==> config.mk <==
export PLATFORM = ihp-sg13g2
export DESIGN_NAME = poly_memory_control_mc
export DESIGN_NICKNAME = d
export VERILOG_FILES = /design/src/rtl/poly_memory_control_mc.sv
export SDC_FILE = /design/constraint.sdc
export NUM_CORES = 1
export LEC_CHECK = 0
export BUFFER_PORTS_ARGS = -buffer_cell sg13g2_buf_4
export CORE_ASPECT_RATIO = 2
export CORE_UTILIZATION = 40
export CTS_CLUSTER_DIAMETER = 50
export CTS_CLUSTER_SIZE = 6
export DETAILED_ROUTE_END_ITERATION = 10
export GPL_TIMING_DRIVEN = 0
export REMOVE_ABC_BUFFERS = 1
export SYNTH_ARGS = -nofsm -noshare
export SYNTH_HDL_FRONTEND = slang
export SYNTH_SLANG_ARGS = --single-unit
==> constraint.sdc <==
create_clock -name clock_i -period 2.2 [get_ports clock_i]
set_input_delay 0.33 -clock clock_i [delete_from_list [all_inputs] [get_ports clock_i]]
set_output_delay 0.33 -clock clock_i [all_outputs]
set_load 0.05 [all_outputs]
==> src/rtl/poly_memory_control_mc.sv <==
// poly_memory_control_mc
// BRAM sequencer for the AMNS polynomial datapath. A load sequence streams
// A, B, M and M'_0 from one BRAM bank into the operand input registers. A
// store sequence writes NB_CH result polynomials back into the same bank.
// Each bank region holds LD_LEN operand words followed by ST_LEN result words.
//
// Ports:
//   clock_i          rising-edge clock
//   reset_i          asynchronous active-low reset
//   load_start_i     one-cycle pulse, starts a load sequence
//   store_start_i    one-cycle pulse, starts a store sequence
//   abort_i          ends any active sequence, no done pulse
//   bank_i           bank select, sampled when a start is accepted
//   BRAM_we_o        BRAM write enable
//   BRAM_addr_o      BRAM address
//   INPUT_reg_sel_o  operand selector (0=A, 1=B, 2=M, 3=M'_0)
//   INPUT_reg_en_o   input register enable, aligned to BRAM read data
//   RES_reg_shift_o  result shift-register advance
//   RES_ch_o         result channel currently being stored
//   busy_o           high whenever a sequence is active
//   load_done_o      one-cycle pulse at the end of a load
//   store_done_o     one-cycle pulse at the end of a store
module poly_memory_control_mc #(
  parameter  int WORD_WIDTH = 17,
  parameter  int N          = 5,
  parameter  int S          = 4,
  parameter  int LAT        = 2,
  parameter  int NB_CH      = 2,
  localparam int NS         = N * S,
  localparam int LD_LEN     = 3 * NS + N,
  localparam int ST_LEN     = NB_CH * NS,
  localparam int REGION     = LD_LEN + ST_LEN,
  localparam int ADDR_LEN   = $clog2(2 * REGION) + 1
) (
  input  logic                clock_i,
  input  logic                reset_i,
  input  logic                load_start_i,
  input  logic                store_start_i,
  input  logic                abort_i,
  input  logic                bank_i,
  output logic                BRAM_we_o,
  output logic [ADDR_LEN-1:0] BRAM_addr_o,
  output logic [1:0]          INPUT_reg_sel_o,
  output logic                INPUT_reg_en_o,
  output logic                RES_reg_shift_o,
  output logic [1:0]          RES_ch_o,
  output logic                busy_o,
  output logic                load_done_o,
  output logic                store_done_o
);

  localparam int CNT_W = $clog2(REGION + 1);

  localparam logic [CNT_W-1:0]    CNT_ONE  = CNT_W'(1);
  localparam logic [CNT_W-1:0]    LD_LAST  = CNT_W'(LD_LEN - 1);
  localparam logic [CNT_W-1:0]    ST_LAST  = CNT_W'(ST_LEN - 1);
  localparam logic [CNT_W-1:0]    DR_LAST  = CNT_W'(LAT - 1);
  localparam logic [CNT_W-1:0]    SEG_LAST = CNT_W'(NS - 1);
  localparam logic [CNT_W-1:0]    TAG1_LIM = CNT_W'(NS);
  localparam logic [CNT_W-1:0]    TAG2_LIM = CNT_W'(2 * NS);
  localparam logic [CNT_W-1:0]    TAG3_LIM = CNT_W'(3 * NS);
  localparam logic [ADDR_LEN-1:0] ADDR_ONE = ADDR_LEN'(1);
  localparam logic [ADDR_LEN-1:0] LD_B1    = ADDR_LEN'(REGION);
  localparam logic [ADDR_LEN-1:0] ST_B0    = ADDR_LEN'(LD_LEN);
  localparam logic [ADDR_LEN-1:0] ST_B1    = ADDR_LEN'(REGION + LD_LEN);

  if (LAT < 1 || LAT > 4 || NB_CH < 1 || NB_CH > 4 || WORD_WIDTH < 1) begin : g_param_check
    $error("poly_memory_control_mc: illegal parameter set");
  end

  typedef enum logic [1:0] {IDLE, LOAD, DRAIN, STORE} state_t;

  state_t           state;
  logic [CNT_W-1:0] cnt;
  logic [CNT_W-1:0] seg;
  logic [1:0]       tag;
  logic             load_active;

  // Operand selector for the word being read in the current LOAD step.
  always_comb begin
    tag = 2'd3;
    if (cnt < TAG1_LIM)      tag = 2'd0;
    else if (cnt < TAG2_LIM) tag = 2'd1;
    else if (cnt < TAG3_LIM) tag = 2'd2;
  end

  assign load_active = (state == LOAD);

  // Address is a running pointer: the address following the last step of
  // LOAD (B0+LD_LEN) and of STORE (B0+REGION) is just one more increment.
  always_ff @(posedge clock_i or negedge reset_i) begin
    if (!reset_i) begin
      state           <= IDLE;
      cnt             <= '0;
      seg             <= '0;
      BRAM_addr_o     <= '0;
      BRAM_we_o       <= 1'b0;
      RES_reg_shift_o <= 1'b0;
      RES_ch_o        <= '0;
      busy_o          <= 1'b0;
      load_done_o     <= 1'b0;
      store_done_o    <= 1'b0;
    end else begin
      load_done_o  <= 1'b0;
      store_done_o <= 1'b0;
      // Abort also covers IDLE: it matches the idle hold and drops any start.
      if (abort_i) begin
        state           <= IDLE;
        cnt             <= '0;
        seg             <= '0;
        BRAM_addr_o     <= '0;
        BRAM_we_o       <= 1'b0;
        RES_reg_shift_o <= 1'b0;
        RES_ch_o        <= '0;
        busy_o          <= 1'b0;
      end else begin
        unique case (state)
          IDLE: begin
            cnt             <= '0;
            seg             <= '0;
            RES_ch_o        <= '0;
            if (load_start_i) begin
              state           <= LOAD;
              busy_o          <= 1'b1;
              BRAM_we_o       <= 1'b0;
              RES_reg_shift_o <= 1'b0;
              BRAM_addr_o     <= bank_i ? LD_B1 : '0;
            end else if (store_start_i) begin
              state           <= STORE;
              busy_o          <= 1'b1;
              BRAM_we_o       <= 1'b1;
              RES_reg_shift_o <= 1'b1;
              BRAM_addr_o     <= bank_i ? ST_B1 : ST_B0;
            end else begin
              busy_o          <= 1'b0;
              BRAM_we_o       <= 1'b0;
              RES_reg_shift_o <= 1'b0;
              BRAM_addr_o     <= '0;
            end
          end
          LOAD: begin
            BRAM_addr_o <= BRAM_addr_o + ADDR_ONE;
            if (cnt == LD_LAST) begin
              state <= DRAIN;
              cnt   <= '0;
            end else begin
              cnt <= cnt + CNT_ONE;
            end
          end
          DRAIN: begin
            if (cnt == DR_LAST) begin
              state       <= IDLE;
              cnt         <= '0;
              busy_o      <= 1'b0;
              BRAM_addr_o <= '0;
              load_done_o <= 1'b1;
            end else begin
              cnt <= cnt + CNT_ONE;
            end
          end
          STORE: begin
            BRAM_addr_o <= BRAM_addr_o + ADDR_ONE;
            if (cnt == ST_LAST) begin
              state           <= IDLE;
              cnt             <= '0;
              seg             <= '0;
              busy_o          <= 1'b0;
              BRAM_we_o       <= 1'b0;
              RES_reg_shift_o <= 1'b0;
              RES_ch_o        <= '0;
              store_done_o    <= 1'b1;
            end else begin
              cnt <= cnt + CNT_ONE;
              if (seg == SEG_LAST) begin
                seg      <= '0;
                RES_ch_o <= RES_ch_o + 2'd1;
              end else begin
                seg <= seg + CNT_ONE;
              end
            end
          end
          default: state <= IDLE;
        endcase
      end
    end
  end

  // Read-tag delay line matching the BRAM read latency. Stage LAT-1 is the
  // output register; v_in/s_in present the input of each stage so the chain
  // works for LAT=1 as well.
  logic [LAT-1:0] pv;
  logic [1:0]     ps   [LAT];
  logic [LAT-1:0] v_in;
  logic [1:0]     s_in [LAT];

  always_comb begin
    v_in[0] = load_active;
    s_in[0] = tag;
    for (int unsigned i = 1; i < LAT; i++) begin
      v_in[i] = pv[i-1];
      s_in[i] = ps[i-1];
    end
  end

  always_ff @(posedge clock_i or negedge reset_i) begin
    if (!reset_i) begin
      pv <= '0;
      for (int unsigned i = 0; i < LAT; i++) ps[i] <= '0;
    end else if (abort_i && busy_o) begin
      pv <= '0;
    end else begin
      for (int unsigned i = 0; i < LAT; i++) pv[i] <= v_in[i];
      for (int unsigned i = 0; i + 1 < LAT; i++) ps[i] <= s_in[i];
      // Output selector holds between valid words and clears after load_done.
      if (v_in[LAT-1])     ps[LAT-1] <= s_in[LAT-1];
      else if (load_done_o) ps[LAT-1] <= '0;
    end
  end

  assign INPUT_reg_en_o  = pv[LAT-1];
  assign INPUT_reg_sel_o = ps[LAT-1];

endmodule

==> results of run 1 <==
-- critical path, stage by stage (launching register included) --
cell and delay [ns]:
dfrbpq_1 0.22, buf_1 0.20, xnor2_1 0.25, o21ai_1 0.24
nor3_1 0.17, mux2_1 0.19
-- logic make-up after synthesis --
| group | count (synthesis) | share of synthesized area (%) |
|---|---|---|
| compound gates | 51 | 13.5 |
| xor+xnor | 11 | 4.41 |
| buf+inv | 32 | 5.82 |
| flops | 37 | 50.1 |
| mux | 2 | 1.00 |
| simple gates | 98 | 25.1 |
-- final cells by class --
type	count	area, sq um	area share [%]
Clock inverter	3	16.3	0.395
Timing Repair Buffer	41	472	11.4
Sequential cell	37	1810	43.9
Clock buffer	9	131	3.16
Inverter	19	103	2.50
Multi-Input combinational cell	162	1590	38.6
-- flip-flops by register name, indices dropped and copies added (netlist names) --
register	cells
BRAM_addr_o	9
cnt	7
seg	7
INPUT_reg_sel_o	2
RES_ch_o	2
ps	2
pv	2
state	2
RES_reg_shift_o	1
busy_o	1
load_done_o	1
store_done_o	1
-- per-layer routing --
layer   vias up  global-route usage [%]  wire (microns)
Metal4        0                       0             485
Metal2      824                    18.2            3750
Metal1      915                       -               -
Metal3       69                    7.51            2620
Metal5        -                       0               0
-- synthesized netlist by cell type --
library cell,instances
and2_1,7
or2_1,1
o21ai_1,22
nor2_1,17
nor3_1,13
or3_1,5
xnor2_1,5
mux2_1,2
and3_1,3
nand2b_1,5
buf_4,1
nor4_1,5
nand3b_1,1
buf_1,9
buf_2,3
a221oi_1,1
a22oi_1,12
nand4_1,3
a21oi_1,16
nor3_2,1
nand2_1,14
inv_1,19
nand3_1,11
dfrbpq_1,37
xor2_1,6
nor2b_1,8
and4_1,4
-- power groups by stage --
stage                     Combinational, mW  Clock (mW)  Sequential [mW]
after global placement                0.172           0             1.00
after CTS                             0.190       0.325            0.985
after detailed placement              0.189           0            0.995
after floorplan                      0.0643           0             1.03
after global routing                  0.205       0.353            0.988
final                                 0.187       0.315            0.985
-- final timing paths --
| path | startpoint | slack (ns) | end |
|---|---|---|---|
| max in group asynchronous | reset_i | 1.18 | BRAM_addr_o[7]$_DFFE_PN0P_ |
| min in group asynchronous | reset_i | 0.42 | state[0]$_DFFE_PN0P_ |
| min | pv[0]$_DFF_PN0_ | 0.30 | pv[1]$_DFF_PN0_ |
| max reg2reg | state[1]$_DFFE_PN0P_ | 0.81 | RES_ch_o[1]$_DFFE_PN0P_ |
| min reg2reg | pv[0]$_DFF_PN0_ | 0.30 | pv[1]$_DFF_PN0_ |
| max | state[1]$_DFFE_PN0P_ | 0.81 | RES_ch_o[1]$_DFFE_PN0P_ |
-- per-stage QoR --
step | instance area [sq um] | hold WS (ns)
after floorplan | 3510 | 0.277
after global placement | 3860 | 0.284
after detailed placement | 3980 | 0.287
after CTS | 4130 | 0.298
after global routing | 4130 | 0.314
final | 4130 | 0.298
==> run_results.csv, run 1 <==
group,metric,value,unit
run_status,status,"finished, final reports clean",
yosys,synth-warning-count,1,
clock_network,cts.sinks,37,
yosys,syn_area,3620,sq um
final_layout,diodes,0,
clock_network,clk_path_buf_depth,2,
final_layout,layout.nets,276,
worst_setup_path,setup.worst_path.start_class,"register",
clock_network,postCtsSetupRepairBufs,0,
pwr,ir_worst_vdd,2850,uV
pwr,p_per_area,360,nW/um^2
worst_setup_path,cp.required,2.31,ns
timing,skew,0.00772,ns
clock_network,htreeDepth,3,
final_layout,post-route-util,46.8,%
global_route,grt_pass1_wl,11000,microns
final_layout,layout_commonest_cell,"dfrbpq_1",
floorplanning,pin_count,25,
pwr,p_comb_share,12.6,%
floorplanning,fp.dieW,102,microns
worst_setup_path,crit_arrival,1.50,ns
placement,port_buffers,24,
yosys,synthTopCellsByArea,"dfrbpq_1 50%, o21ai_1 5.5%, a21oi_1 4.0%, a22oi_1 3.6%, nor2_1 3.4%",
run,maxCapViolations,0,
global_route,grt_max_degree,9,
timing,drv_fanout,0,
clock_network,cts_hold_buf,0,
clock_network,clkLatencyLatePin,0.23,ns
detailed_routing,postRouteAntennaNets,0,
timing,post-route-worst-setup-slack,0.813,ns
yosys,synth_top_area_share,50.1,%
clock_network,cts_buffers,9,
final_layout,final_cell_mix,"37 x dfrbpq_1, 33 x buf_4, 22 x inv_1, 22 x o21ai_1",
final_layout,fill_cells,545,
pwr,seq_power_share,66.2,%
timing,timing.final.crit_share,63.1,%
yosys,avgSynthCellArea,15.7,sq um
floorplanning,start_util,41.0,%
placement,dp.cells,259,
global_route,grt_pass1_vias,1668,
detailed_routing,post_drt_wl_per_cell,25.3,microns
global_route,gr-usage-all-layers,6.02,%
worst_setup_path,cp_max_fo,8,
clock_network,cts_tree,"built",
clock_network,clk_pin_slew,0.04,ns
detailed_routing,drc,0,
global_route,grt_overflow,0,
detailed_routing,vias,1808,
timing,hold_viol,0,
pwr,intPower,1.18,mW
pwr,p_sw_share,20.7,%
floorplanning,tap_cells,0,
placement,place_congestion,0.488,
floorplanning,rows,35,
global_route,antenna_found_initial,0,
yosys,ys_types,27,
timing,setup-violations-final,0,
final_layout,drive_above_1_share,12.5,%
worst_setup_path,end_kind,"register",
yosys,synthCells,231,
final_layout,syn2layout_area_growth,14.1,%
placement,hpwl,5140,microns
final_layout,stdcell_count,271,
timing,finalSetupTns,0,ns
timing,tightestPinTransition,0.332,ns
floorplanning,die_y,169,microns
worst_setup_path,path_class,"register to register",
detailed_routing,firstDrtPassIters,4,
floorplanning,die-area,17300,sq um
pwr,switchingPower,0.308,mW
detailed_routing,drtIter0Drc,142,
timing,drv_slew,0,
yosys,synth_seq_area_share,50.1,%
placement,pre_cts_ws,0.634,ns
yosys,yosys.area.top_type,"dfrbpq_1",
clock_network,cts_root_buffer,"buf_4",
min_path,hp-class,"register to register",
yosys,ys_seq_elements,37,
min_path,holdPathStages,1,
detailed_routing,vias_per_cell,6.67,
floorplanning,core,8830,sq um
timing,min_period,1.39,ns
detailed_routing,wl,6860,microns
worst_setup_path,rr_worst_depth,5,
timing,slew_headroom,86.7,%
clock_network,cts_resized,0,
pwr,total_power,1.49,mW
timing,grt_setup_unrepaired,"false",
timing,fmax,721,MHz
pwr,pwr-share-clk,21.2,%
pwr,leakage,309,nW
No activity file was read; power rests on OpenSTA's default activity.
==> run 2: changes to the inputs <==
==> constraint.sdc (replaced) <==
create_clock -name clock_i -period 1.3 [get_ports clock_i]
set_input_delay 0.195 -clock clock_i [delete_from_list [all_inputs] [get_ports clock_i]]
set_output_delay 0.195 -clock clock_i [all_outputs]
set_load 0.05 [all_outputs]
==> run_results.csv, run 2 (synthesis gave the netlist of run 1 again) <==
group,metric,value,unit
placement,place_area,3980,sq um
global_route,grt_pass1_vias,1676,
placement,port_buffers,24,
detailed_routing,post_drt_wl_per_cell,25.4,microns
worst_setup_path,path_class,"register to register",
final_layout,syn2layout_area_growth,15.1,%
clock_network,clk_path_buf_depth,2,
floorplanning,die_y,169,microns
clock_network,cts_buffers,9,
clock_network,cts.sinks,37,
worst_setup_path,r2r_start,"state[1]$_DFFE_PN0P_",
timing,drv_slew,0,
floorplanning,rows,35,
detailed_routing,vias,1768,
placement,place_congestion,0.488,
final_layout,drive_above_1_share,15.0,%
worst_setup_path,cp_max_fo,8,
floorplanning,start_util,41.0,%
floorplanning,pin_count,25,
clock_network,htreeDepth,3,
timing,tightestPinTransition,0.256,ns
global_route,antenna_found_initial,0,
final_layout,fill_cells,550,
detailed_routing,vias_per_cell,6.45,
placement,dp.cells,259,
timing,min_period,1.20,ns
placement,pre_cts_ws,-0.131,ns
clock_network,cts_hold_buf,0,
detailed_routing,postRouteAntennaNets,0,
clock_network,clk_pin_slew,0.04,ns
pwr,ir_worst_vdd,4780,uV
timing,setup-violations-final,0,
min_path,holdPathStages,3,
final_layout,final_cell_mix,"37 x dfrbpq_1, 33 x buf_4, 22 x inv_1, 22 x o21ai_1",
final_layout,stdcell_count,274,
worst_setup_path,crit_start,"state[1]$_DFFE_PN0P_",
final_layout,multi_input_area,1600,sq um
final_layout,layout_commonest_cell,"dfrbpq_1",
floorplanning,die-area,17300,sq um
floorplanning,core,8830,sq um
timing,grt_setup_unrepaired,"false",
worst_setup_path,setup.worst_path.start_class,"register",
timing,finalSetupTns,0,ns
pwr,p_per_area,607,nW/um^2
floorplanning,fp.dieW,102,microns
worst_setup_path,crit_arrival,1.29,ns
final_layout,layout.nets,279,
global_route,gr-usage-all-layers,6.04,%
timing,fmax,835,MHz
timing,hold_viol,0,
pwr,total_power,2.53,mW
final_layout,top_register,"BRAM_addr_o",
final_layout,diodes,0,
worst_setup_path,end_kind,"register",
final_layout,post-route-util,47.2,%
timing,drv_fanout,0,
run_status,status,"finished, final reports clean",
clock_network,cts_root_buffer,"buf_4",
final_layout,fin_area,4170,sq um
worst_setup_path,cp.required,1.39,ns
timing,whs,0.220,ns
worst_setup_path,r2r-end,"BRAM_addr_o[8]$_DFFE_PN0P_",
detailed_routing,drc,0,
detailed_routing,firstDrtPassIters,4,
clock_network,clkLatencyLatePin,0.23,ns
global_route,grt_max_degree,9,
timing,post-route-worst-setup-slack,0.102,ns
final_layout,largest_reg_flops,9,
worst_setup_path,rr_worst_depth,6,
run,maxCapViolations,0,
final_layout,regArea,1810,sq um
worst_setup_path,endpoint,"BRAM_addr_o[8]$_DFFE_PN0P_",
worst_setup_path,r2r_slack,0.10,ns
detailed_routing,drtIter0Drc,130,
timing,skew,0.00715,ns
floorplanning,tap_cells,0,
timing,slew_headroom,89.8,%
timing,timing.final.crit_share,92.2,%
detailed_routing,wl,6970,microns
pwr,leakage,306,nW
placement,hpwl,5140,microns
clock_network,cts_tree,"built",
global_route,grt_overflow,0,
global_route,grt_pass1_wl,11000,microns
final_layout,reg_top3,"BRAM_addr_o: 9 flops, cnt: 7 flops, seg: 7 flops",
min_path,hp-class,"input pin to register",
[run 2: changes by cell type in the layout (fill, tap and decap cells not counted)]
cell | before | now
nor2_1 | 17 | 16
nor2_2 | 0 | 1
buf_2 | 0 | 6
buf_1 | 17 | 14
[run 2: worst max-delay path, stage by stage, from the launching register on]
cell	delay, ns
dfrbpq_1	0.22
buf_2	0.15
nor2b_1	0.17
and2_1	0.14
buf_2	0.13
a21oi_1	0.09
nor4_1	0.15
[run 2: per-layer routing]
| metal | track usage (%) | wire (microns) |
|---|---|---|
| Metal5 | 0 | 0 |
| Metal4 | 0 | 247 |
| Metal3 | 7.49 | 2580 |
| Metal2 | 18.3 | 4140 |
[run 2: what timing repair did]
item | 4_1_cts | 5_1_grt
pin swaps | 1 | 1
resized for setup | 1 | 5
endpoints found under the setup margin | 2 | 8
endpoints found under the hold margin | 0 | 0
setup buffers | 2 | 1
[run 2: report_power, final]
part | internal (mW) | total (mW) | switching (mW)
sequential | 1.62 | 1.67 | 0.0420
combinational | 0.115 | 0.327 | 0.211
clock | 0.260 | 0.534 | 0.273
total | 2.00 | 2.53 | 0.526
[run 2: cell type report]
cell class / instances / area share [%]
clock buffer: 9 / 3.14
clock inverter: 3 / 0.392
multi-input combinational: 162 / 38.4
sequential: 37 / 43.5
inverter: 19 / 2.48
timing repair buffer: 44 / 12.1
[run 2: worst min path at each step]
stage                                from                         end
after global placement    pv[0]$_DFF_PN0_             pv[1]$_DFF_PN0_
after CTS                          bank_i  BRAM_addr_o[1]$_DFFE_PN0P_
after global routing               bank_i  BRAM_addr_o[1]$_DFFE_PN0P_
final                              bank_i  BRAM_addr_o[1]$_DFFE_PN0P_
after floorplan                   abort_i            cnt[6]$_DFF_PN0_
after detailed placement  pv[0]$_DFF_PN0_             pv[1]$_DFF_PN0_
==> run 3: changes to the inputs <==
--- a/config.mk
+++ b/config.mk
@@ -12,7 +12,6 @@
 export CTS_CLUSTER_SIZE = 6
 export DETAILED_ROUTE_END_ITERATION = 10
 export GPL_TIMING_DRIVEN = 0
-export REMOVE_ABC_BUFFERS = 1
 export SYNTH_ARGS = -nofsm -noshare
 export SYNTH_HDL_FRONTEND = slang
 export SYNTH_SLANG_ARGS = --single-unit
==> run_results.csv, run 3 (synthesis gave the netlist of run 1 again) <==
group,metric,value,unit
final_layout,drive_above_1_share,16.3,%
final_layout,top_register,"BRAM_addr_o",
floorplanning,tap_cells,0,
timing,drv_slew,0,
global_route,grt_pass1_vias,1810,
pwr,switchingPower,0.537,mW
timing,drv_fanout,0,
final_layout,layout.nets,293,
detailed_routing,wl,7700,microns
placement,port_buffers,24,
global_route,gr-usage-all-layers,6.61,%
min_path,whs_endpoint,"BRAM_addr_o[1]$_DFFE_PN0P_",
pwr,ir_worst_vdd,7290,uV
floorplanning,fp.dieW,102,microns
pwr,leakage,295,nW
min_path,holdPathStages,3,
run_status,status,"finished, final reports clean",
global_route,grt_max_degree,9,
pwr,seq_power_share,65.3,%
final_layout,regArea,1810,sq um
worst_setup_path,cp_max_fo,8,
worst_setup_path,rr_worst_depth,6,
worst_setup_path,cp_slowest_cell,"dfrbpq_1",
final_layout,diodes,0,
timing,post-route-worst-setup-slack,0.0564,ns
detailed_routing,post_drt_wl_per_cell,26.7,microns
detailed_routing,drc,0,
worst_setup_path,r2r-end,"BRAM_addr_o[0]$_DFFE_PN0P_",
floorplanning,rows,35,
pwr,p_per_area,592,nW/um^2
yosys,synth_nets,237,
timing,setup-violations-final,0,
timing,skew,0.00670,ns
timing,finalSetupTns,0,ns
timing,fmax,804,MHz
clock_network,cts_buffers,9,
worst_setup_path,path_cells,"nor3_2 -> nand4_1 -> buf_4 -> buf_2 -> a221oi_1 -> a21oi_1",
worst_setup_path,end_kind,"register",
final_layout,post-route-util,48.8,%
timing,timing.final.crit_share,95.7,%
clock_network,cts_root_buffer,"buf_4",
floorplanning,start_util,41.0,%
final_layout,syn2layout_area_growth,19.1,%
detailed_routing,firstDrtPassIters,4,
final_layout,layout_commonest_cell,"dfrbpq_1",
pwr,total_power,2.55,mW
global_route,grt_overflow,0,
detailed_routing,vias,1884,
final_layout,fill_cells,554,
timing,tightestPinTransition,0.318,ns
timing,hold_viol,0,
pwr,intPower,2.01,mW
worst_setup_path,crit_arrival,1.35,ns
final_layout,final_cell_mix,"37 x dfrbpq_1, 36 x buf_4, 26 x buf_1",
final_layout,multi_input_area,1620,sq um
pwr,p_sw_share,21.1,%
clock_network,clk_path_buf_depth,2,
detailed_routing,vias_per_cell,6.54,
floorplanning,core,8830,sq um
placement,hpwl,5790,microns
final_layout,reg_top3,"BRAM_addr_o: 9 flops, cnt: 7 flops, seg: 7 flops",
global_route,grt_pass1_wl,12000,microns
clock_network,clk_pin_slew,0.05,ns
detailed_routing,drtIter0Drc,152,
worst_setup_path,r2r_start,"cnt[2]$_DFF_PN0_",
pwr,p_comb_share,13.7,%
min_path,hp-class,"input pin to register",
clock_network,cts.sinks,37,
placement,place_congestion,0.501,
floorplanning,die-area,17300,sq um
clock_network,cts_tree,"built",
worst_setup_path,cp.required,1.40,ns
timing,min_period,1.24,ns
worst_setup_path,setup.worst_path.start_class,"register",
floorplanning,die_y,169,microns
worst_setup_path,r2r_slack,0.06,ns
clock_network,clkLatencyLatePin,0.23,ns
min_path,worstHoldStart,"bank_i",
worst_setup_path,path_class,"register to register",
global_route,antenna_found_initial,0,
final_layout,largest_reg_flops,9,
detailed_routing,postRouteAntennaNets,0,
pwr,pwr-share-clk,21.0,%
placement,pre_cts_ws,-0.160,ns
timing,slew_headroom,87.3,%
worst_setup_path,max_stage_delay,0.24,ns
floorplanning,pin_count,25,
run,maxCapViolations,0,
clock_network,htreeDepth,3,
[run 3: area by class of cell]
type,instances,share of cell area [%]
flip-flops and latches,37,42.1
multi-input cells,162,37.6
repair buffers,45,12.0
clock buffers,9,3.03
plain buffers,13,2.48
inverters,19,2.40
clock inverters,3,0.379
[run 3: what timing repair did]
action / CTS / global route
endpoints found under the setup margin: 9 / 16
pin swaps: 1 / 4
setup buffers: 1 / 7
hold buffers: 0 / 0
resized for setup: 4 / 7
[run 3: stage by stage]
stage	instance area, sq um	instances	hold WS, ns
global placement	3970	255	0.287
finish	4310	288	0.200
floorplan	3620	231	0.276
detailed placement	4060	268	0.290
CTS	4220	281	0.191
global route	4310	288	0.197
[run 3: power groups by stage]
stage	logic [mW]	clock network [mW]	registers (mW)
floorplan	0.158	0	1.72
global placement	0.319	0	1.68
detailed placement	0.339	0	1.68
CTS	0.344	0.552	1.67
global route	0.382	0.598	1.67
finish	0.351	0.536	1.67
[run 3: worst max path at each step]
stage | startpoint | to
after detailed placement | state[1]$_DFFE_PN0P_ | BRAM_addr_o[7]$_DFFE_PN0P_
after global routing | cnt[2]$_DFF_PN0_ | BRAM_addr_o[0]$_DFFE_PN0P_
after floorplan | BRAM_addr_o[1]$_DFFE_PN0P_ | BRAM_addr_o[8]$_DFFE_PN0P_
after CTS | cnt[4]$_DFF_PN0_ | BRAM_addr_o[0]$_DFFE_PN0P_
final | cnt[2]$_DFF_PN0_ | BRAM_addr_o[0]$_DFFE_PN0P_
after global placement | cnt[5]$_DFF_PN0_ | BRAM_addr_o[0]$_DFFE_PN0P_
[run 3: metal layers]
| metal | global-route usage, % | vias up | wire, microns |
|---|---|---|---|
| Metal1 | - | 943 | - |
| Metal2 | 20.5 | 864 | 4380 |
| Metal3 | 7.76 | 75 | 2790 |
| Metal4 | 0.115 | 2 | 527 |
| Metal5 | 0 | - | 7 |
[run 3: worst max-delay path, delay by kind of cell (launching register included)]
family          cells  cell delay, ns
compound gates      2            0.30
buf+inv             2            0.24
flops               1            0.24
simple gates        2            0.34
